This run uses the IHP SG13G2 PDK with a modified .lib file. The gates' delay, capacitance and power values were changed, so the results differ from those of the original IHP SG13G2. The other PDK files (.lef, .gds, wire RC) are unchanged.

### src/rtl/Modules_pkg.sv
// Shared types and constants for the MicroGT-01 floating-point datapath.
package Modules_pkg;

   // IEEE-754 single-precision word.
   typedef struct packed {
      logic        sign;
      logic [7:0]  exponent;
      logic [22:0] mantissa;
   } float_t;

   // RISC-V rounding modes; 101/110/111 are reserved encodings.
   typedef enum logic [2:0] {
      RNE = 3'b000,
      RTZ = 3'b001,
      RDN = 3'b010,
      RUP = 3'b011,
      RMM = 3'b100
   } rnd_mode_t;

   // RISC-V fflags layout, MSB first.
   typedef struct packed {
      logic nv;
      logic dz;
      logic of;
      logic uf;
      logic nx;
   } fflags_t;

   localparam float_t      CANO_NAN   = float_t'(32'h7FC0_0000);
   localparam float_t      P_INFTY    = float_t'(32'h7F80_0000);
   localparam float_t      N_INFTY    = float_t'(32'hFF80_0000);
   localparam logic [30:0] MAX_FINITE = 31'h7F7F_FFFF;

endpackage

### src/rtl/fp_round_decide.sv
// Combinational round-up decision from sign, mantissa LSB, G/R/S and rounding mode.
module fp_round_decide
   import Modules_pkg::*;
(
   input  logic       sign_i,
   input  logic       lsb_i,
   input  logic [2:0] grs_i,
   input  rnd_mode_t  round_mode_i,
   output logic       inc_o
);

   logic ix;

   // Select the increment rule for the active rounding mode.
   always_comb begin
      // NOTE: every output of a combinational block gets a default first, so no path can infer a latch.
      inc_o = 1'b0;
      ix    = |grs_i;
      case (round_mode_i)
         RNE:     inc_o = grs_i[2] & (grs_i[1] | grs_i[0] | lsb_i);
         RTZ:     inc_o = 1'b0;
         RDN:     inc_o = sign_i & ix;
         RUP:     inc_o = ~sign_i & ix;
         RMM:     inc_o = grs_i[2];
         default: inc_o = 1'b0;
      endcase
   end

endmodule

### src/rtl/fp_round_unit.sv
// Two-stage IEEE-754 rounding stage with exception flags and sticky fflags accumulator.
module fp_round_unit
   import Modules_pkg::*;
(
   input  logic       clk_i,
   input  logic       rst_n_i,
   input  logic       clk_en_i,
   input  logic       valid_i,
   input  float_t     to_round_unit_i,
   input  logic [2:0] grs_i,
   input  rnd_mode_t  round_mode_i,
   input  logic       invalid_op_i,
   input  logic       div_zero_i,
   input  logic       overflow_i,
   input  logic       underflow_i,
   input  logic       clear_flags_i,
   output float_t     result_o,
   output logic       valid_o,
   output fflags_t    fflags_o,
   output fflags_t    fflags_acc_o,
   output logic       illegal_rm_o
);

   // Stage 1: operand, G/R/S, mode, upstream flags {nv, dz, of, uf}, increment decision.
   logic       s1_valid_q, s1_valid_d;
   float_t     s1_op_q,    s1_op_d;
   logic [2:0] s1_grs_q,   s1_grs_d;
   rnd_mode_t  s1_rm_q,    s1_rm_d;
   logic [3:0] s1_exc_q,   s1_exc_d;
   logic       s1_inc_q,   s1_inc_d;
   logic       inc_w;

   // Stage 2: rounded result and flags, driven straight to the outputs.
   logic       valid_q,    valid_d;
   float_t     result_q,   result_d;
   fflags_t    fflags_q,   fflags_d;
   fflags_t    acc_q,      acc_d;
   logic       illegal_q,  illegal_d;

   // Stage-2 combinational intermediates.
   logic [23:0] mant_sum;
   logic [7:0]  exp_rnd;
   logic        ix, bypass, illegal, ovf, to_inf;
   float_t      res_new;
   fflags_t     flags_new;

   fp_round_decide u_decide (
      .sign_i       (to_round_unit_i.sign),
      .lsb_i        (to_round_unit_i.mantissa[0]),
      .grs_i        (grs_i),
      .round_mode_i (round_mode_i),
      .inc_o        (inc_w)
   );

   // Stage-1 next state: capture inputs when the pipeline advances, else hold.
   always_comb begin
      s1_valid_d = s1_valid_q;
      s1_op_d    = s1_op_q;
      s1_grs_d   = s1_grs_q;
      s1_rm_d    = s1_rm_q;
      s1_exc_d   = s1_exc_q;
      s1_inc_d   = s1_inc_q;
      if (clk_en_i) begin
         s1_valid_d = valid_i;
         s1_op_d    = to_round_unit_i;
         s1_grs_d   = grs_i;
         s1_rm_d    = round_mode_i;
         s1_exc_d   = {invalid_op_i, div_zero_i, overflow_i, underflow_i};
         s1_inc_d   = inc_w;
      end
   end

   // Increment, overflow fix-up, bypass and flag generation for the stage-1 operand.
   always_comb begin
      // A mantissa carry-out clears the mantissa and bumps the exponent.
      mant_sum  = {1'b0, s1_op_q.mantissa} + {23'd0, s1_inc_q};
      exp_rnd   = s1_op_q.exponent + {7'd0, mant_sum[23]};
      ix        = |s1_grs_q;
      bypass    = (s1_op_q.exponent == 8'hFF);
      illegal   = !(s1_rm_q inside {RNE, RTZ, RDN, RUP, RMM});
      ovf       = !bypass && ((exp_rnd == 8'hFF) || s1_exc_q[1]);
      to_inf    = (s1_rm_q == RNE) || (s1_rm_q == RMM) ||
                  ((s1_rm_q == RUP) && !s1_op_q.sign) ||
                  ((s1_rm_q == RDN) && s1_op_q.sign);
      res_new   = '{sign: s1_op_q.sign, exponent: exp_rnd, mantissa: mant_sum[22:0]};
      flags_new = '0;
      if (illegal) begin
         res_new      = CANO_NAN;
         flags_new.nv = 1'b1;
      end else if (bypass) begin
         res_new      = s1_op_q;
         flags_new.nv = s1_exc_q[3];
         flags_new.dz = s1_exc_q[2];
         flags_new.uf = s1_exc_q[0];
      end else begin
         if (ovf) begin
            res_new = to_inf ? (s1_op_q.sign ? N_INFTY : P_INFTY)
                             : float_t'({s1_op_q.sign, MAX_FINITE});
         end
         flags_new.nv = s1_exc_q[3];
         flags_new.dz = s1_exc_q[2];
         flags_new.of = ovf;
         flags_new.uf = s1_exc_q[0] | ((res_new.exponent == 8'h00) & ix);
         flags_new.nx = ix | ovf;
      end
   end

   // Stage-2 next state plus the sticky accumulator; clear wins over accumulation.
   always_comb begin
      valid_d   = valid_q;
      result_d  = result_q;
      fflags_d  = fflags_q;
      illegal_d = illegal_q;
      if (clk_en_i) begin
         valid_d   = s1_valid_q;
         result_d  = res_new;
         fflags_d  = s1_valid_q ? flags_new : '0;
         illegal_d = s1_valid_q & illegal;
      end
      acc_d = acc_q;
      if (clear_flags_i) begin
         acc_d = (clk_en_i && valid_q) ? fflags_q : '0;
      end else if (clk_en_i && valid_q) begin
         acc_d = acc_q | fflags_q;
      end
   end

   // Pipeline and accumulator registers, all cleared by the asynchronous reset.
   always_ff @(posedge clk_i or negedge rst_n_i) begin
      if (!rst_n_i) begin
         s1_valid_q <= 1'b0;
         s1_op_q    <= '0;
         s1_grs_q   <= '0;
         s1_rm_q    <= RNE;
         s1_exc_q   <= '0;
         s1_inc_q   <= 1'b0;
         valid_q    <= 1'b0;
         result_q   <= '0;
         fflags_q   <= '0;
         acc_q      <= '0;
         illegal_q  <= 1'b0;
      end else begin
         // NOTE: non-blocking assignments so every flop samples the pre-edge value of its source.
         s1_valid_q <= s1_valid_d;
         s1_op_q    <= s1_op_d;
         s1_grs_q   <= s1_grs_d;
         s1_rm_q    <= s1_rm_d;
         s1_exc_q   <= s1_exc_d;
         s1_inc_q   <= s1_inc_d;
         valid_q    <= valid_d;
         result_q   <= result_d;
         fflags_q   <= fflags_d;
         acc_q      <= acc_d;
         illegal_q  <= illegal_d;
      end
   end

   assign result_o     = result_q;
   assign valid_o      = valid_q;
   assign fflags_o     = fflags_q;
   assign fflags_acc_o = acc_q;
   assign illegal_rm_o = illegal_q;

endmodule

### config.mk
export PLATFORM = ihp-sg13g2
export DESIGN_NAME = fp_round_unit
export DESIGN_NICKNAME = d
export VERILOG_FILES = /design/src/rtl/Modules_pkg.sv /design/src/rtl/fp_round_decide.sv /design/src/rtl/fp_round_unit.sv
export SDC_FILE = /design/constraint.sdc
export NUM_CORES = 1
export LEC_CHECK = 0
export BUFFER_PORTS_ARGS = -buffer_cell sg13g2_buf_2
export CAP_MARGIN = 20
export CORE_MARGIN = 17
export CORE_UTILIZATION = 50
export DETAILED_ROUTE_END_ITERATION = 6
export GPL_ROUTABILITY_DRIVEN = 0
export LIB_FILES = /design/modified/sg13g2_stdcell_typ_1p20V_25C.lib
export PLACE_DENSITY = 0.73
export SLEW_MARGIN = 20
export SYNTH_ARGS = -nofsm -noshare
export SYNTH_HDL_FRONTEND = slang
export SYNTH_SLANG_ARGS = --single-unit
### constraint.sdc
create_clock -name clk_i -period 3.51 [get_ports clk_i]
set_input_delay 0.1755 -clock clk_i [delete_from_list [all_inputs] [get_ports clk_i]]
set_output_delay 0.1755 -clock clk_i [all_outputs]
set_load 0.1 [all_outputs]
### ihp-sg13g2_excerpts/config.mk
# From ihp-sg13g2/config.mk (excerpt)
# The design's config.mk overrides what is set with ?=.
export DONT_USE_CELLS += \
sg13g2_lgcp_1 \
sg13g2_sighold \
sg13g2_slgcp_1 \
sg13g2_dfrbp_2
export MIN_ROUTING_LAYER    ?= Metal2
export MAX_ROUTING_LAYER    ?= Metal5
### ihp-sg13g2_excerpts/tech.lef
# From ihp-sg13g2/lef/sg13g2_tech.lef (excerpt)
LAYER Metal2
  TYPE ROUTING ;
  DIRECTION VERTICAL ;
  PITCH 0.48 ;
  WIDTH 0.20 ;
END Metal2
LAYER Metal3
  TYPE ROUTING ;
  DIRECTION HORIZONTAL ;
  PITCH 0.42 ;
  WIDTH 0.20 ;
END Metal3
LAYER Metal4
  TYPE ROUTING ;
  DIRECTION VERTICAL ;
  PITCH 0.48 ;
  WIDTH 0.20 ;
END Metal4
LAYER Metal5
  TYPE ROUTING ;
  DIRECTION HORIZONTAL ;
  PITCH 0.42 ;
  WIDTH 0.20 ;
END Metal5
# From ihp-sg13g2/lef/sg13g2_stdcell.lef (excerpt)
SITE CoreSite
  CLASS CORE ;
  SIZE 0.48 BY 3.78 ;
END CoreSite
### ihp-sg13g2_excerpts/setRC.tcl
# From ihp-sg13g2/setRC.tcl (excerpt)
# kohm/um and pF/um, for estimates until the routed wires are extracted.
set_layer_rc -layer Metal2 -resistance 2.53519E-03 -capacitance 1.69121E-04
set_layer_rc -layer Metal3 -resistance 1.54329E-03 -capacitance 1.82832E-04
set_layer_rc -layer Metal4 -resistance 6.31424E-04 -capacitance 1.66454E-04
set_layer_rc -layer Metal5 -resistance 6.84051E-04 -capacitance 8.57431E-05
set_wire_rc -signal -resistance 2.07259E-03 -capacitance 1.73072E-04
set_wire_rc -clock -resistance 2.48603E-03 -capacitance 1.44812E-04
### ihp-sg13g2_excerpts/modified/cells.lib
/* modified .lib: these are not the original PDK's values */
/* An excerpt, not the whole library; the values are the modified ones that the flow read. Cells:
   for some kinds of gate, the type with the most instances after synthesis of the first run. Some
   cells of the worst setup path after layout of the first run are included. Some of that path's
   arcs have their delay table, with only the index points near the path's slews and loads. Where
   several tables fit an arc's edges, the slowest sets its delay; tables that set no delay on this
   path are left out. The other tables are samples, cut to their first index points. Other cells,
   attributes and tables are omitted. */
/* /design/modified/sg13g2_stdcell_typ_1p20V_25C.lib (modified) */
library (sg13g2_stdcell_typ_1p20V_25C) {
  delay_model : table_lookup;
  capacitive_load_unit (1,pf);
  leakage_power_unit : "1pW";
  time_unit : "1ns";
  voltage_unit : "1V";
  nom_voltage : 1.2;
  power_lut_template (POWER_7x7ds1) {
    variable_1 : input_transition_time;
    variable_2 : total_output_net_capacitance;
  }
  lu_table_template (TIMING_DELAY_7x7ds1) {
    variable_1 : input_net_transition;
    variable_2 : total_output_net_capacitance;
  }
  power_lut_template (passive_POWER_7x1ds1) {
    variable_1 : input_transition_time;
  }
  cell (sg13g2_a21oi_1) {
    area : 9.072;
    pin (Y) {
      direction : "output";
      function : "!((A1*A2)+B1)";
      timing () {
        related_pin : "A1";
        timing_sense : negative_unate;
        timing_type : combinational;
        cell_fall (TIMING_DELAY_7x7ds1) {
          index_1 ("0.0186, 0.0966, 0.174");
          index_2 ("0.001, 0.0234");
          values ( \
            "0.0390923, 0.132934", \
            "0.0679463, 0.174524", \
            "0.0859976, 0.211104" \
          );
        }
      }
    }
    pin (A1) {
      direction : "input";
      capacitance : 0.00331531;
    }
    pin (A2) {
      direction : "input";
      capacitance : 0.00335444;
    }
    pin (B1) {
      direction : "input";
      capacitance : 0.00316612;
    }
  }
  cell (sg13g2_a22oi_1) {
    area : 10.8486;
    cell_leakage_power : 166.638;
    pin (Y) {
      direction : "output";
      function : "!((A1*A2)+(B1*B2))";
    }
    pin (A1) {
      direction : "input";
      capacitance : 0.00341397;
    }
    pin (A2) {
      direction : "input";
      capacitance : 0.00340526;
    }
    pin (B1) {
      direction : "input";
      capacitance : 0.00334166;
    }
    pin (B2) {
      direction : "input";
      capacitance : 0.00331693;
    }
  }
  cell (sg13g2_and2_1) {
    area : 9.072;
    cell_leakage_power : 167.884;
    pin (X) {
      direction : "output";
      function : "(A*B)";
      timing () {
        related_pin : "A";
        timing_sense : positive_unate;
        timing_type : combinational;
        cell_rise (TIMING_DELAY_7x7ds1) {
          index_1 ("0.0186, 0.0966, 0.174");
          index_2 ("0.001, 0.0234");
          values ( \
            "0.0841978, 0.171554", \
            "0.125079, 0.213671", \
            "0.151906, 0.241548" \
          );
        }
      }
    }
    pin (A) {
      direction : "input";
      capacitance : 0.00256799;
    }
    pin (B) {
      direction : "input";
      capacitance : 0.00256148;
    }
  }
  cell (sg13g2_buf_1) {
    area : 7.2576;
    cell_leakage_power : 232.769;
    pin (X) {
      direction : "output";
      function : "A";
      timing () {
        related_pin : "A";
        timing_sense : positive_unate;
        timing_type : combinational;
        cell_fall (TIMING_DELAY_7x7ds1) {
          index_1 ("0.0966, 0.174");
          index_2 ("0.001, 0.0234, 0.039, 0.0648");
          values ( \
            "0.0829169, 0.137872, 0.171772, 0.227489", \
            "0.102258, 0.15856, 0.192566, 0.248432" \
          );
        }
      }
    }
    pin (A) {
      direction : "input";
      capacitance : 0.0026029;
    }
  }
  cell (sg13g2_dfrbpq_1) {
    area : 48.9888;
    cell_leakage_power : 750.459;
    pin (Q) {
      direction : "output";
      function : "IQ";
      timing () {
        related_pin : "CLK";
        timing_sense : non_unate;
        timing_type : rising_edge;
        cell_rise (TIMING_DELAY_7x7ds1) {
          index_1 ("0.0186, 0.0966");
          index_2 ("0.001, 0.0234");
          values ( \
            "0.148496, 0.210478", \
            "0.184189, 0.246717" \
          );
        }
      }
    }
    pin (CLK) {
      direction : "input";
      capacitance : 0.00224344;
      internal_power () {
        rise_power (passive_POWER_7x1ds1) {
          index_1 ("0.0186, 0.0966");
          values ( \
            "0.0204366, 0.0197219" \
          );
        }
      }
    }
    pin (D) {
      direction : "input";
      capacitance : 0.00114989;
    }
    pin (RESET_B) {
      direction : "input";
      capacitance : 0.00412019;
    }
    ff (IQ,IQN) {
      clear : "RESET_B'";
      clocked_on : "CLK";
      next_state : "D";
    }
  }
  cell (sg13g2_inv_1) {
    area : 5.4432;
    cell_leakage_power : 75.6038;
    pin (Y) {
      direction : "output";
      function : "!(A)";
      timing () {
        related_pin : "A";
        timing_sense : negative_unate;
        timing_type : combinational;
        cell_rise (TIMING_DELAY_7x7ds1) {
          index_1 ("0.0186, 0.0966, 0.174");
          index_2 ("0.001, 0.0234, 0.039");
          values ( \
            "0.0164518, 0.0679175, 0.10251", \
            "0.0318667, 0.101903, 0.137874", \
            "0.0395674, 0.128824, 0.16899" \
          );
        }
      }
    }
    pin (A) {
      direction : "input";
      capacitance : 0.00335492;
    }
  }
  cell (sg13g2_mux2_1) {
    area : 18.144;
    cell_leakage_power : 376.899;
    pin (X) {
      direction : "output";
      function : "(!S*A0)+(S*A1)";
      timing () {
        related_pin : "A0";
        timing_sense : positive_unate;
        timing_type : combinational;
        cell_rise (TIMING_DELAY_7x7ds1) {
          index_1 ("0.0186, 0.0966, 0.174");
          index_2 ("0.001, 0.0234, 0.039");
          values ( \
            "0.0894269, 0.169364, 0.21961", \
            "0.129626, 0.209939, 0.260294", \
            "0.156981, 0.238305, 0.288822" \
          );
        }
      }
      internal_power () {
        related_pin : "S";
        rise_power (POWER_7x7ds1) {
          index_1 ("0.0186, 0.0966");
          index_2 ("0.001, 0.0234");
          values ( \
            "0.0087137, 0.00907908", \
            "0.00862601, 0.00897286" \
          );
        }
      }
    }
    pin (A0) {
      direction : "input";
      capacitance : 0.00255811;
    }
    pin (A1) {
      direction : "input";
      capacitance : 0.00265384;
    }
    pin (S) {
      direction : "input";
      capacitance : 0.00464629;
    }
  }
  cell (sg13g2_nand3_1) {
    area : 9.072;
    cell_leakage_power : 130.777;
    pin (Y) {
      direction : "output";
      function : "!(A*B*C)";
    }
    pin (A) {
      direction : "input";
      capacitance : 0.00276458;
    }
    pin (B) {
      direction : "input";
      capacitance : 0.00288911;
    }
    pin (C) {
      direction : "input";
      capacitance : 0.00286;
    }
  }
  cell (sg13g2_nand4_1) {
    area : 10.8864;
    pin (Y) {
      direction : "output";
      function : "!(A*B*C*D)";
      timing () {
        related_pin : "C";
        timing_sense : negative_unate;
        timing_type : combinational;
        cell_fall (TIMING_DELAY_7x7ds1) {
          index_1 ("0.0186, 0.0966, 0.174");
          index_2 ("0.001, 0.0234, 0.039");
          values ( \
            "0.099779, 0.323964, 0.478322", \
            "0.132098, 0.361749, 0.516633", \
            "0.154681, 0.394594, 0.550353" \
          );
        }
      }
    }
    pin (A) {
      direction : "input";
      capacitance : 0.00275619;
    }
    pin (B) {
      direction : "input";
      capacitance : 0.00288993;
    }
    pin (C) {
      direction : "input";
      capacitance : 0.00290791;
    }
    pin (D) {
      direction : "input";
      capacitance : 0.00287937;
    }
  }
  cell (sg13g2_nor2_1) {
    area : 7.2576;
    cell_leakage_power : 87.8989;
    pin (Y) {
      direction : "output";
      function : "!(A+B)";
    }
    pin (A) {
      direction : "input";
      capacitance : 0.00307109;
    }
    pin (B) {
      direction : "input";
      capacitance : 0.00294825;
    }
  }
  cell (sg13g2_nor4_2) {
    area : 21.7728;
    pin (Y) {
      direction : "output";
      function : "!(A+B+C+D)";
      timing () {
        related_pin : "B";
        timing_sense : negative_unate;
        timing_type : combinational;
        cell_rise (TIMING_DELAY_7x7ds1) {
          index_1 ("0.174, 0.3294, 0.6408, 1.263");
          index_2 ("0.001, 0.0468, 0.078");
          values ( \
            "0.126041, 0.364771, 0.522254", \
            "0.14538, 0.398996, 0.557326", \
            "0.168713, 0.45989, 0.625137", \
            "0.19517, 0.555029, 0.739293" \
          );
        }
      }
    }
    pin (A) {
      direction : "input";
      capacitance : 0.00581647;
    }
    pin (B) {
      direction : "input";
      capacitance : 0.00577433;
    }
    pin (C) {
      direction : "input";
      capacitance : 0.00572878;
    }
    pin (D) {
      direction : "input";
      capacitance : 0.00558931;
    }
  }
  cell (sg13g2_o21ai_1) {
    area : 9.072;
    cell_leakage_power : 149.435;
    pin (Y) {
      direction : "output";
      function : "!((A1+A2)*B1)";
      timing () {
        related_pin : "B1";
        timing_sense : negative_unate;
        timing_type : combinational;
        when : "(!A1 * A2)";
        cell_fall (TIMING_DELAY_7x7ds1) {
          index_1 ("0.0186, 0.0966, 0.174");
          index_2 ("0.001, 0.0234");
          values ( \
            "0.0345017, 0.141726", \
            "0.0579901, 0.186343", \
            "0.0704628, 0.224484" \
          );
        }
      }
      internal_power () {
        related_pin : "B1";
        rise_power (POWER_7x7ds1) {
          index_1 ("0.0186, 0.0966, 0.174");
          index_2 ("0.001, 0.0234");
          values ( \
            "0.00308979, 0.00402677", \
            "0.00280998, 0.00359615", \
            "0.0030805, 0.00333223" \
          );
        }
      }
    }
    pin (A1) {
      direction : "input";
      capacitance : 0.00320297;
    }
    pin (A2) {
      direction : "input";
      capacitance : 0.00317357;
    }
    pin (B1) {
      direction : "input";
      capacitance : 0.00304915;
    }
  }
  cell (sg13g2_or2_1) {
    area : 9.072;
    cell_leakage_power : 172.343;
    pin (X) {
      direction : "output";
      function : "(A+B)";
      timing () {
        related_pin : "A";
        timing_sense : positive_unate;
        timing_type : combinational;
        cell_rise (TIMING_DELAY_7x7ds1) {
          index_1 ("0.0186, 0.0966, 0.174");
          index_2 ("0.001, 0.0234, 0.039");
          values ( \
            "0.0445297, 0.0966494, 0.130961", \
            "0.073889, 0.126422, 0.160776", \
            "0.0928226, 0.146043, 0.180364" \
          );
        }
      }
    }
    pin (A) {
      direction : "input";
      capacitance : 0.00249344;
    }
    pin (B) {
      direction : "input";
      capacitance : 0.00232009;
    }
  }
  cell (sg13g2_xnor2_1) {
    area : 14.5152;
    cell_leakage_power : 364.214;
    pin (Y) {
      direction : "output";
      function : "!(A^B)";
      timing () {
        related_pin : "A";
        timing_sense : non_unate;
        timing_type : combinational;
        cell_rise (TIMING_DELAY_7x7ds1) {
          index_1 ("0.0186, 0.0966");
          index_2 ("0.001, 0.0234");
          values ( \
            "0.0728908, 0.249796", \
            "0.109797, 0.292901" \
          );
        }
      }
    }
    pin (A) {
      direction : "input";
      capacitance : 0.00584666;
    }
    pin (B) {
      direction : "input";
      capacitance : 0.00529184;
    }
  }
}
The following results are with the modified .lib, not the original.
# Word-level counts from Yosys, hierarchy flattened
# Index checks and enable logic that the tools add are counted.
dict set report totals {
  ff_bits 88
  latchBits 0
  mem_bits_rw 0
  mem_bits_ro 0
  inputBits 47
  output_inout_bits 44
  n_memories 0
}
dict set report op_classes {
  n_addsub 2
  mul 0
  div 0
  n_lt_le_gt_ge 0
  eq_ne 9
  shift 0
  mux 17
  bitwise_logic 11
  reduce_logical 18
}
# operator count
set ops {}
lappend ops {{2-to-1 mux 32 bit} 7}
lappend ops {{adder 23 x 1 -> 24 bit} 1}
lappend ops {{2-to-1 mux 5 bit} 4}
lappend ops {{equality test 8 bit (second input constant)} 2}
lappend ops {{equality test 3 x 2 -> 1 bit (second input constant)} 4}
lappend ops {{adder 8 x 1 -> 8 bit} 1}
lappend ops {{zero test 8 bit} 1}
lappend ops {{equality test 3 bit (second input constant)} 2}
lappend ops {{zero test 3 bit} 2}
lappend ops {{OR reduction 3 bit} 2}
lappend ops {{bitwise AND 1 bit} 5}
lappend ops {{bitwise OR 5 bit} 1}
lappend ops {{nonzero test 5 bit} 1}
lappend ops {{logical AND 1 bit} 4}
lappend ops {{logical OR 1 bit} 4}
lappend ops {{2-to-1 mux 1 bit} 4}
lappend ops {{2-to-1 mux 4 bit} 1}
lappend ops {{bitwise OR 1 bit} 4}
lappend ops {{one-hot mux 1 bit (4 select lines)} 1}
lappend ops {{equality test 3 x 1 -> 1 bit (second input constant)} 1}
lappend ops {{zero test 1 bit} 3}
lappend ops {{nonzero test 2 bit} 1}
lappend ops {{inverter 1 bit} 1}

# Logic depth before layout (Yosys ltp)
# Gate-level depths: netlist of the first run.
dict set report depth {
  depth_word 14
  depth_mapped 11
  ltp_nobuf 6
}

# Modules after synthesis
# From an unflattened synthesis of the first run, not the netlist that was laid out.
dict set report hier_totals {
  cells_unflattened 424
  hier_area_um2 7774.2
}
# module instances cells_per_inst area_each_um2
set by_module_without_submodules {}
lappend by_module_without_submodules {fp_round_unit 1 416 7692.6}
lappend by_module_without_submodules {fp_round_decide 1 8 81.6}

# Worst setup path before layout of the first run
# No wires, ideal clock.
dict set report synth_timing {
  kind {register to register}
  start {reg s1_op_q[1] (netlist name)}
  end {reg fflags_q (netlist bit fflags_o[1])}
  arrival_ps 1303
  required_ps 3392
  setup_slack_ps 2089
  path_stages_with_launch 9
  synth_period_minus_slack_ps 1421
  cell_sequence {dfrbpq_1 nand4_1 buf_4 nor4_2 buf_8 nand4_1 and2_1 o21ai_1 o21ai_1}
}
dict set report synth_via {
  elab_chain_len 14
}
# item line
set synth_rtl {}
lappend synth_rtl {{start: declaration} fp_round_unit.sv:26} ;# float_t s1_op_q, s1_op_d;
lappend synth_rtl {{start signal: assignment} fp_round_unit.sv:145} ;# s1_op_q <= s1_op_d;
lappend synth_rtl {{adder 23 x 1 -> 24 bit (*)} fp_round_unit.sv:76} ;# mant_sum = {1'b0, s1_op_q.mantissa} + {23'd0, s1_inc_q};
lappend synth_rtl {{adder 8 x 1 -> 8 bit (*)} fp_round_unit.sv:77} ;# exp_rnd = s1_op_q.exponent + {7'd0, mant_sum[23]};
lappend synth_rtl {{equality test 8 bit} fp_round_unit.sv:81} ;# ovf = !bypass && ((exp_rnd == 8'hFF) || s1_exc_q[1]);
lappend synth_rtl {{logical OR 1 bit} fp_round_unit.sv:81}
lappend synth_rtl {{logical AND 1 bit} fp_round_unit.sv:81}
lappend synth_rtl {{2-to-1 mux 32 bit (*)} fp_round_unit.sv:96} ;# if (ovf) begin
lappend synth_rtl {{2-to-1 mux 32 bit (*)} fp_round_unit.sv:90} ;# end else if (bypass) begin
lappend synth_rtl {{2-to-1 mux 32 bit (*)} fp_round_unit.sv:87} ;# if (illegal) begin
lappend synth_rtl {{zero test 8 bit (*)} fp_round_unit.sv:103} ;# flags_new.uf = s1_exc_q[0] | ((res_new.exponent == 8'h00) & ix);
lappend synth_rtl {{bitwise AND 1 bit (*)} fp_round_unit.sv:103}
lappend synth_rtl {{bitwise OR 1 bit (*)} fp_round_unit.sv:103}
lappend synth_rtl {{2-to-1 mux 1 bit (*)} fp_round_unit.sv:90}
lappend synth_rtl {{2-to-1 mux 4 bit (*)} fp_round_unit.sv:87}
lappend synth_rtl {{2-to-1 mux 5 bit (*)} fp_round_unit.sv:117} ;# fflags_d = s1_valid_q ? flags_new : '0;
lappend synth_rtl {{end signal: assignment} fp_round_unit.sv:152} ;# fflags_q <= fflags_d;
lappend synth_rtl {{end: declaration} fp_round_unit.sv:36} ;# fflags_t fflags_q, fflags_d;
# Mark *: on every way between the ends. The rest lies on a longest branch, timed or not. The select of a mux whose other input is x is not followed.
# A chain may end at the register's enable or synchronous reset.

# Worst setup path after layout of the first run
dict set report layout_timing {
  start {reg s1_op_q[1] (netlist name)}
  end {reg result_q (netlist bit result_o[3])}
}
dict set report layout_via {
  elab_chain_len 10
}
# item line
set layout_rtl {}
lappend layout_rtl {{adder 23 x 1 -> 24 bit (*)} fp_round_unit.sv:76}
lappend layout_rtl {{adder 8 x 1 -> 8 bit} fp_round_unit.sv:77}
lappend layout_rtl {{equality test 8 bit} fp_round_unit.sv:81}
lappend layout_rtl {{logical OR 1 bit} fp_round_unit.sv:81}
lappend layout_rtl {{logical AND 1 bit} fp_round_unit.sv:81}
lappend layout_rtl {{2-to-1 mux 32 bit (*)} fp_round_unit.sv:96}
lappend layout_rtl {{2-to-1 mux 32 bit (*)} fp_round_unit.sv:90}
lappend layout_rtl {{2-to-1 mux 32 bit (*)} fp_round_unit.sv:87}
lappend layout_rtl {{2-to-1 mux 32 bit (*)} fp_round_unit.sv:90}
lappend layout_rtl {{2-to-1 mux 32 bit (*)} fp_round_unit.sv:87}
lappend layout_rtl {{end signal: assignment} fp_round_unit.sv:151} ;# result_q <= result_d;
lappend layout_rtl {{end: declaration} fp_round_unit.sv:35} ;# float_t result_q, result_d;
# Marks and branches as above.

# The excerpt's cells in the synthesized netlist of the first run
# cell count total_area_um2
set synth_cells_by_type {}
lappend synth_cells_by_type {dfrbpq_1 88 4311.0}
lappend synth_cells_by_type {o21ai_1 63 571.5}
lappend synth_cells_by_type {mux2_1 43 780.2}
lappend synth_cells_by_type {inv_1 42 228.6}
lappend synth_cells_by_type {nand3_1 25 226.8}
lappend synth_cells_by_type {buf_1 17 123.4}
lappend synth_cells_by_type {xnor2_1 16 232.2}
lappend synth_cells_by_type {nor2_1 15 108.9}
lappend synth_cells_by_type {a22oi_1 13 141.0}
lappend synth_cells_by_type {nand4_1 12 130.6}
lappend synth_cells_by_type {and2_1 8 72.6}
lappend synth_cells_by_type {a21oi_1 6 54.4}
lappend synth_cells_by_type {or2_1 3 27.2}
lappend synth_cells_by_type {nor4_2 2 43.5}
lappend synth_cells_by_type {{types not in the excerpt (18)} 91 997.9}
lappend synth_cells_by_type {{all cells} 444 8050.0}

# Cell delays on the worst setup path of the routed design of the first run
# With extracted wires. A load is pins plus wire; the timer also models wire resistance, so a delay can differ from the table's value at that load.
dict set report layout_path_start {
  kind {register to register}
  launch_clock_arrival_ns 0.3416
}
# cell arc edge_in_out wire_delay_in_ns input_slew_ns load_cap_pF arc_delay_ns out_arrival_ns
set layout_path_arcs {}
lappend layout_path_arcs {dfrbpq_1 CLK->Q rise->rise 0.0000 0.0331 0.0220 0.2131 0.5547}
lappend layout_path_arcs {nand4_1 C->Y rise->fall 0.0002 0.0914 0.0262 0.3865 0.9413}
lappend layout_path_arcs {nor4_2 B->Y fall->rise 0.0004 0.3887 0.0304 0.3171 1.2588}
lappend layout_path_arcs {buf_1 A->X rise->rise 0.0004 0.2758 0.0321 0.2093 1.4685}
lappend layout_path_arcs {a21o_1 A1->X rise->rise 0.0001 0.1335 0.0131 0.1655 1.6341}
lappend layout_path_arcs {a21oi_1 A1->Y rise->fall 0.0001 0.0672 0.0224 0.1543 1.7885}
lappend layout_path_arcs {buf_1 A->X fall->fall 0.0003 0.1641 0.0339 0.1784 1.9671}
lappend layout_path_arcs {buf_1 A->X fall->fall 0.0004 0.1082 0.0331 0.1616 2.1292}
lappend layout_path_arcs {o21ai_1 B1->Y fall->rise 0.0006 0.1052 0.0063 0.0849 2.2148}
lappend layout_path_arcs {o21ai_1 B1->Y rise->fall 0.0001 0.1168 0.0064 0.0940 2.3088}
dict set report layout_path_end {
  arrival_ns 2.3089
  required_ns 3.7266
  setup_slack_ns 1.4177
}

The following results are with the modified .lib, not the original.
==> impl_metrics.tcl, run 1 <==
set metrics [dict create \
    status "finished with violations" \
    violations "max-fanout violations" \
    dieArea_um2 25900 \
    setup_viol 0 \
    area_growth_pct 17.0 \
    min_path_type "in2reg" \
    worst-slew-pin-transition_ns 0.468 \
    fmax_mhz 478 \
    postCtsHoldBufs 1 \
    dp_hpwl_um 12300 \
    diodes 0 \
    seq_area_frac_synth_pct 53.6 \
    totalWireLength_um 15800 \
    grtUsageTotal_pct 8.43 \
    cts_buffers 17 \
    synthesis.nets 491 \
    antenna_found_initial 0 \
    fp.dieH_um 161 \
    clk_latency_ns 0.35 \
    crit_fanout 8 \
    clockRootBuffer "buf_4" \
    via_per_inst 6.33 \
    finalCoreUtilization_pct 59.8 \
    cts.sinks 88 \
    endpoint_kind "flip-flop" \
    drv_fanout 1 \
    finalCriticalPeriod_ns 2.09 \
    p_per_area_nw_per_um2 435 \
    clock_path_buffers 2 \
    ys.warnings.count 1 \
    power_mw 4.10 \
    fin_worst_skew_ns 0.0105 \
    synthFlopType "dfrbpq_1" \
    grt_pass1_wl_um 25000 \
    p_leak_nw 977 \
    cap_violations 0 \
    synth_top_area_share_pct 53.6 \
    worstSetupStartpointType "flip-flop" \
    ys_types 32 \
    yosysMostFrequentCell "dfrbpq_1" \
    clk_pin_slew_ns 0.03 \
    drt_iter0_markers 268 \
    drc 0 \
    boundaryPins 91 \
    ys_seq_elements 88 \
    vdd_drop_max_v 0.00787 \
    avgSynthCellArea_um2 18.1 \
    cts_tree "done" \
    crit_arrival_ns 2.31 \
    wl_per_cell_um 27.7 \
    io_buffers 90 \
    cts-htree-levels 4 \
    final_max_slew_viol_count 0 \
    fin_nets 612 \
    num_vias 3614 \
    core_um2 15700 \
    n_tap_cell 0 \
    synthCells 444 \
    grt-ovfl-total 0 \
    drive_gt1_share_pct 19.4 \
    yosys.area.top_type "dfrbpq_1" \
    ant_nets 0 \
    drt_first_pass_iters 4 \
    synth.area.top_cells "dfrbpq_1 54%, mux2_1 9.7%, o21ai_1 7.1%" \
    die_w_um 161 \
    period_share_pct 59.6 \
    maxSlewHeadroom_pct 81.3 \
    synth_common_cells "88 x dfrbpq_1, 63 x o21ai_1, 43 x mux2_1" \
    synth_area_um2 8050 \
    start_util_pct 51.1 \
    cts_resized 0 \
    post-cts-setup-buffer-count 0 \
    criticalPathCategory "reg2reg" \
    tns_ns 0 \
    hold_viol 0 \
    rsz0062_at_grt "no" \
    grt_max_degree 17 \
    cp.required_ns 3.73 \
    grt_pass1_vias 3727 \
    num_rows 33 \
]
==> power breakdown <==
| group | switching, mW | internal [mW] |
|---|---|---|
| Clock | 0.245 | 0.503 |
| Combinational | 0.368 | 0.180 |
| Sequential | 0.0673 | 2.74 |
==> final timing paths <==
check | start | cells past startpoint | slack (ns) | to
min in group asynchronous | rst_n_i | 1 | 0.04 | result_o[8]
max in group asynchronous | rst_n_i | 4 | 2.78 | s1_op_q[23]
worst max register to register | s1_op_q[1] | 9 | 1.42 | result_o[3]
worst max-delay path | s1_op_q[1] | 9 | 1.42 | result_o[3]
worst min-delay path | to_round_unit_i[6] | 2 | 0.03 | s1_op_q[6]
worst min register to register | fflags_acc_o[0] | 2 | 0.27 | fflags_acc_o[0]
==> sequential cells by signal (all words and copies together), names as in the netlist <==
register and count:
fflags_o 5, s1_valid_q 1, s1_exc_q 4, s1_inc_q 1
fflags_acc_o 5, result_o 32, s1_rm_q 3, s1_grs_q 3
s1_op_q 32, illegal_rm_o 1, valid_o 1
==> metrics by stage <==
stage | hold WS [ns] | cell area [µm²] | setup WS (ns) | instances
6_report | 0.0262 | 9420 | 1.42 | 571
5_1_grt | -0.00463 | 9420 | 1.20 | 571
4_1_cts | 0.00621 | 9260 | 1.47 | 561
3_5_place_dp | 0.271 | 8790 | 1.49 | 535
3_3_place_gp | 0.266 | 8790 | 1.66 | 535
2_1_floorplan | 0.251 | 8050 | 2.09 | 444
==> per-layer routing <==
metal,GRT usage (%),routed length [µm]
Metal2,21.6,8280
Metal3,13.1,7100
Metal4,0,449
Metal5,0,0
==> critical path: stages, from the launching register on <==
cell and delay, ns:
dfrbpq_1 0.21, nand4_1 0.39, nor4_2 0.32, buf_1 0.21, a21o_1 0.17, a21oi_1 0.15, buf_1 0.18, buf_1 0.16
o21ai_1 0.08, o21ai_1 0.09
==> kinds of logic (layout without fill, tap and decap cells) <==
group	Yosys count	after routing	synth area share, %
AOI/OAI and AO/OA	95	95	11.6
xor gates and xnor gates	24	24	4.33
buffers and inverters	76	203	6.92
DFF	88	88	53.6
muxes	44	44	9.94
and+or+nand+nor	117	117	13.6
==> cell usage in the layout (no fill, tap or decap), drive strengths merged, types with 2 or more instances in the layout <==
master	instances
buf	149
xnor2	16
or2	3
nor3	10
o21ai	63
a221oi	2
nor2	15
nand2	18
a21oi	6
mux2	44
nand4	12
nor2b	4
and2	8
dlygate4sd3	11
nand2b	4
a22oi	13
xor2	8
and3	5
a21o	11
nor4	9
inv	43
dfrbpq	88
nand3	25
==> area by class of cell <==
class	count	area (µm²)
inverter	43	236
sequential	88	4310
clock buffer	25	450
timing repair buffer	135	1240
multi-input combinational	280	3180
fill	817	6330
Power figures use the tool's default switching activity.
==> run 2: changes to the inputs <==
ABC_AREA = 1   (was not set)
PLACE_DENSITY = 0.76   (was 0.73)
clock period = 1.68 ns   (was 3.51 ns; I/O delays follow)
The following results are with the modified .lib, not the original.
==> run 2 against run 1 <==
- the run ends with max-fanout violations, negative setup slack unresolved
- non-clock buffer count grew 139
- design area grew 22%
- register-to-register slack lost 2.3 ns
- critical path depth grew 13
==> impl_metrics.tcl, run 2 <==
set metrics [dict create \
    status "finished with violations" \
    violations "max-fanout violations, negative setup slack" \
    switching_power_mw 1.47 \
    top_usage_layer "Metal2" \
    drive_gt1_share_pct 21.8 \
    p_seq_share_pct 65.6 \
    metal4_wirelength_um 940 \
    fp.dieH_um 163 \
    clock_path_buffers 2 \
    endpoint_kind "flip-flop" \
    diodes 0 \
    placed_area_um2 9710 \
    setup_ws_ns -0.854 \
    fmax_mhz 395 \
    grt_use_metal3_pct 13.1 \
    cts-htree-levels 4 \
    wl_metal3_um 6950 \
    synth_top_area_share_pct 52.1 \
    fin_nets 878 \
    switching_share_pct 16.8 \
    final_common_cell "buf_1" \
    clockRootBuffer "buf_4" \
    fin_cells 844 \
    pwr-share-comb_pct 15.6 \
    rsz0062_at_grt "yes" \
    min_path_type "in2reg" \
    finalCoreUtilization_pct 72.0 \
    avgSynthCellArea_um2 14.8 \
    clk_pin_slew_ns 0.03 \
    clk_latency_ns 0.34 \
    grt_pass1_wl_um 28700 \
    grt-ovfl-total 0 \
    multiInputGateArea_um2 3240 \
    grtUsageTotal_pct 9.38 \
    ant_nets 0 \
    vdd_drop_max_v 0.00931 \
    internal-power_mw 7.27 \
    finalCriticalPeriod_ns 2.53 \
    criticalPathCategory "reg2reg" \
    cp.required_ns 1.92 \
    start_util_pct 51.7 \
    final_max_slew_viol_count 0 \
    num_rows 33 \
    period_share_pct 151 \
    postLayoutCellArea_um2 11500 \
    hold_viol 0 \
    ys_seq_elements 88 \
    maxSlewHeadroom_pct 88.8 \
    cap_violations 0 \
    drt_first_pass_iters 4 \
    cts.sinks 88 \
    via_per_inst 5.43 \
    ys_types 23 \
    drc 0 \
    wl_per_cell_um 21.4 \
    dp_hpwl_um 13000 \
    cts_tree "done" \
    power_mw 8.74 \
    place_ws_ns -0.737 \
    wl_metal2_um 10200 \
    num_vias 4584 \
    final_cell_mix "133 x buf_1, 122 x inv_1, 115 x nor2_1, 101 x buf_2, 85 x dfrbpq_1" \
    grt_pass1_vias 4708 \
    cts_buffers 17 \
    seqCellArea_um2 4320 \
    worst-slew-pin-transition_ns 0.280 \
    grt_max_degree 17 \
    drt_iter0_markers 216 \
    synthesis.nets 605 \
    core_um2 16000 \
    synth_area_um2 8270 \
    seq_area_frac_synth_pct 52.1 \
    synth.area.top_cells "dfrbpq_1 52%, nor2_1 10%, inv_1 8.2%" \
    p_per_area_nw_per_um2 759 \
    synthFlopType "dfrbpq_1" \
    totalWireLength_um 18100 \
    crit_fanout 7 \
    fill_cells 700 \
    grt_use_metal4_pct 0.571 \
    dp.cells 728 \
    dieArea_um2 26400 \
    fin_hold_ws_ns 0.0808 \
    n_tap_cell 0 \
    synthCells 558 \
    boundaryPins 91 \
    synth_common_cells "125 x inv_1, 117 x nor2_1, 88 x dfrbpq_1" \
    p_leak_nw 767 \
    drv_fanout 1 \
    tns_ns -25.80 \
    ys.warnings.count 1 \
    metal2_usage_pct 25.3 \
    yosysMostFrequentCell "inv_1" \
    fin_worst_skew_ns 0.00969 \
    area_growth_pct 39.2 \
    p_clk_share_pct 18.8 \
    die_w_um 163 \
    io_buffers 90 \
    setup_viol 34 \
    worstSetupStartpointType "flip-flop" \
    yosys.area.top_type "dfrbpq_1" \
    crit_arrival_ns 2.77 \
    antenna_found_initial 0 \
]
[run 2: changes by cell type after synthesis, moves of 9 or more]
cell,change
nor2_1,+102
inv_1,+83
o21ai_1,-61
a21oi_1,+51
mux2_1,-32
nor2b_1,+28
nand3_1,-20
a21o_1,-11
a21oi_2,+11
nand4_1,-11
nor3_1,+9
[run 2: power by group through the flow]
stage,sequential (mW),combinational (mW),clock [mW]
6_report,5.73,1.36,1.65
5_1_grt,5.75,1.45,1.75
4_1_cts,5.73,1.31,1.67
3_5_place_dp,5.78,1.19,0
3_3_place_gp,5.77,1.17,0
2_1_floorplan,6.23,0.373,0
[run 2: metal layers]
| metal | part of all wire, % | vias to the layer above |
|---|---|---|
| Metal1 | - | 2366 |
| Metal2 | 56 | 2083 |
| Metal3 | 38 | 135 |
| Metal4 | 5.2 | 0 |
| Metal5 | 0 | - |
[run 2: final cells by class]
type | count | share of cell area [%]
sequential | 88 | 37.5
clock buffer | 32 | 4.35
timing repair buffer | 274 | 24.1
inverter | 125 | 5.96
multi-input combinational | 325 | 28.1
[run 2: critical path, cell delays in order, from the launching register on]
cell and delay, ns:
dfrbpq_2 0.18, nand2_2 0.08, nor4_2 0.12, nand2_2 0.12
nor4_2 0.14, nand2_2 0.11, nor4_2 0.13, nand2_2 0.10
nor4_2 0.15, nand2_2 0.14, nor4_2 0.14, nand2_2 0.15
nor2_2 0.08, nor2_2 0.04, nor3_2 0.06, nor2b_2 0.11
nor2b_2 0.04, nor2_2 0.10, a21oi_2 0.13, buf_8 0.12
buf_16 0.08, a21oi_2 0.05, inv_1 0.03
[run 2: repair_timing]
item / 4_1_cts / 5_1_grt
hold buffers: 47 / 0
setup buffers: 30 / 13
hold endpoints to repair: 54 / 0
endpoints found under the setup margin: 34 / 34
pin swaps: 3 / 14
gates resized for setup: 11 / 35
cloned: 0 / 0
[run 2: kinds of logic after synthesis]
| family | share of synthesized area [%] |
|---|---|
| buf+inv | 10.4 |
| xor+xnor | 1.93 |
| simple gates | 21.9 |
| mux | 2.41 |
| flops | 52.1 |
| compound gates | 11.2 |
[run 2: path summary, 6_finish.rpt]
| check | start | end | slack (ns) | depth (start not counted) |
|---|---|---|---|---|
| min in group asynchronous | rst_n_i | fflags_acc_o[4] | 0.32 | 2 |
| worst min register to register | s1_valid_q | s1_valid_q | 0.28 | 2 |
| worst min-delay path | clk_en_i | result_o[31] | 0.08 | 5 |
| worst max register to register | s1_op_q[0] | result_o[8] | -0.85 | 22 |
| worst max-delay path | s1_op_q[0] | result_o[8] | -0.85 | 22 |
| max in group asynchronous | rst_n_i | s1_op_q[16] | 0.84 | 4 |
==> run 3: changes to the inputs <==
ABC_AREA = not set   (was 1)
The following results are with the modified .lib, not the original.
==> run 3 against run 2 <==
- the flow finishes with violations (max-fanout violations)
- sequential cell count unchanged
- die area down 2.1%
- global-route usage down 0.59 points
- core utilization down 6.8 points
- design area down 11%
- total power down 0.77%
- combinational power down 7%
- hold slack better by 0.016 ns
- fmax up 62%
- highest routed layer unchanged
==> impl_metrics.tcl, run 3 (synthesis results as in run 1) <==
set metrics [dict create \
    worstSetupStartpointType "flip-flop" \
    min_path_type "in2reg" \
    die_w_um 161 \
    grtUsageTotal_pct 8.79 \
    cts_buffers 17 \
    grt_pass1_vias 4026 \
    fin_hold_ws_ns 0.0972 \
    diodes 0 \
    start_util_pct 51.1 \
    p_leak_nw 894 \
    postLayoutCellArea_um2 10300 \
    reg2regPathDepth 7 \
    hold_end "valid_o" \
    ant_nets 0 \
    finalCriticalPeriod_ns 1.57 \
    cp.required_ns 1.91 \
    drc 0 \
    drt_first_pass_iters 6 \
    worst-slew-pin-transition_ns 0.297 \
    placed_area_um2 9040 \
    power_mw 8.68 \
    drive_gt1_share_pct 19.8 \
    endpoint_kind "flip-flop" \
    setup_viol 0 \
    fp.dieH_um 161 \
    antenna_found_initial 0 \
    core_um2 15700 \
    num_vias 3879 \
    final_cell_mix "98 x buf_2, 87 x dfrbpq_1, 63 x o21ai_1, 62 x buf_1, 45 x dlygate4sd3_1" \
    crit_arrival_ns 1.80 \
    finalCoreUtilization_pct 65.2 \
    grt_max_degree 17 \
    p_seq_share_pct 67.4 \
    switching_power_mw 1.44 \
    hold_viol 0 \
    pwr-share-comb_pct 14.6 \
    r2r_setup_slack_ns 0.11 \
    cts.sinks 88 \
    maxSlewHeadroom_pct 88.2 \
    fmax_mhz 638 \
    min-delay-start "clk_en_i" \
    cts-htree-levels 4 \
    p_clk_share_pct 18.0 \
    clockRootBuffer "buf_4" \
    rsz0062_at_grt "no" \
    via_per_inst 6.11 \
    fin_worst_skew_ns 0.00492 \
    switching_share_pct 16.6 \
    r2r_start "s1_op_q[22]" \
    p_per_area_nw_per_um2 845 \
    period_share_pct 93.4 \
    internal-power_mw 7.24 \
    violations "max-fanout violations" \
    grt_pass1_wl_um 26300 \
    tns_ns 0 \
    timing.rr.end "fflags_o[1]" \
    cap_violations 0 \
    n_tap_cell 0 \
    num_rows 33 \
    final_common_cell "buf_2" \
    totalWireLength_um 16300 \
    status "finished with violations" \
    grt-ovfl-total 0 \
    criticalPathCategory "reg2reg" \
    area_growth_pct 27.5 \
    dp_hpwl_um 12400 \
    drv_fanout 1 \
    final_max_slew_viol_count 0 \
    cts_tree "done" \
    boundaryPins 91 \
    wl_per_cell_um 25.7 \
    vdd_drop_max_v 0.0181 \
    dieArea_um2 25900 \
    hold_path_depth 3 \
    io_buffers 90 \
    fin_nets 676 \
    crit_fanout 5 \
    clk_pin_slew_ns 0.04 \
    clock_path_buffers 2 \
    drt_iter0_markers 305 \
    clk_latency_ns 0.34 \
]
==> run 3: layout make-up <==
type                    count  area, µm²
fillers                   761       5480
flip-flops and latches     88       4310
multi-input cells         280       3200
repair buffers            199       2060
clock buffers              25        450
inverters                  43        236
==> run 3: metrics by stage <==
step           instances  setup WS, ns
2_1_floorplan        444         0.259
3_3_place_gp         563         0.130
3_5_place_dp         563        0.0846
4_1_cts              633        0.0568
5_1_grt              635       0.00945
6_report             635         0.112
==> run 3: critical path, cell delays in order, from the launching register on <==
cell and delay, ns:
dfrbpq_1 0.24, nand3_1 0.23, nor4_2 0.21, buf_1 0.14, nand4_1 0.28, and2_1 0.18
o21ai_1 0.11, o21ai_1 0.07
==> run 3: metal layers <==
layer	vias up	share of wire, %	wire (µm)	GRT usage (%)
Metal1	1973	-	-	-
Metal2	1797	55	8920	23.0
Metal3	109	42	6860	13.3
Metal4	0	3.4	548	0
Metal5	-	0	0	0
==> run 3: power by group through the flow <==
stage          Clock [mW]  Sequential, mW  Combinational [mW]
2_1_floorplan           0            6.36               0.365
3_3_place_gp            0            5.88                1.16
3_5_place_dp            0            5.89                1.18
4_1_cts              1.58            5.84                1.26
5_1_grt              1.67            5.87                1.34
6_report             1.56            5.85                1.27
==> run 3: worst max path at each step <==
stage,to,depth (start not counted),startpoint
after global placement,fflags_o[1],7,s1_op_q[19]
after detailed placement,result_o[4],8,s1_op_q[1]
after global routing,result_o[26],7,s1_op_q[22]
after floorplan,fflags_o[1],8,s1_op_q[1]
final,fflags_o[1],7,s1_op_q[22]
after CTS,result_o[8],7,s1_op_q[29]
==> run 3: timing repair <==
action / 4_1_cts / 5_1_grt
setup buffers: 0 / 2
hold buffers: 45 / 0
resized for setup: 0 / 8
hold endpoints to repair: 51 / 0
endpoints found under the setup margin: 0 / 25
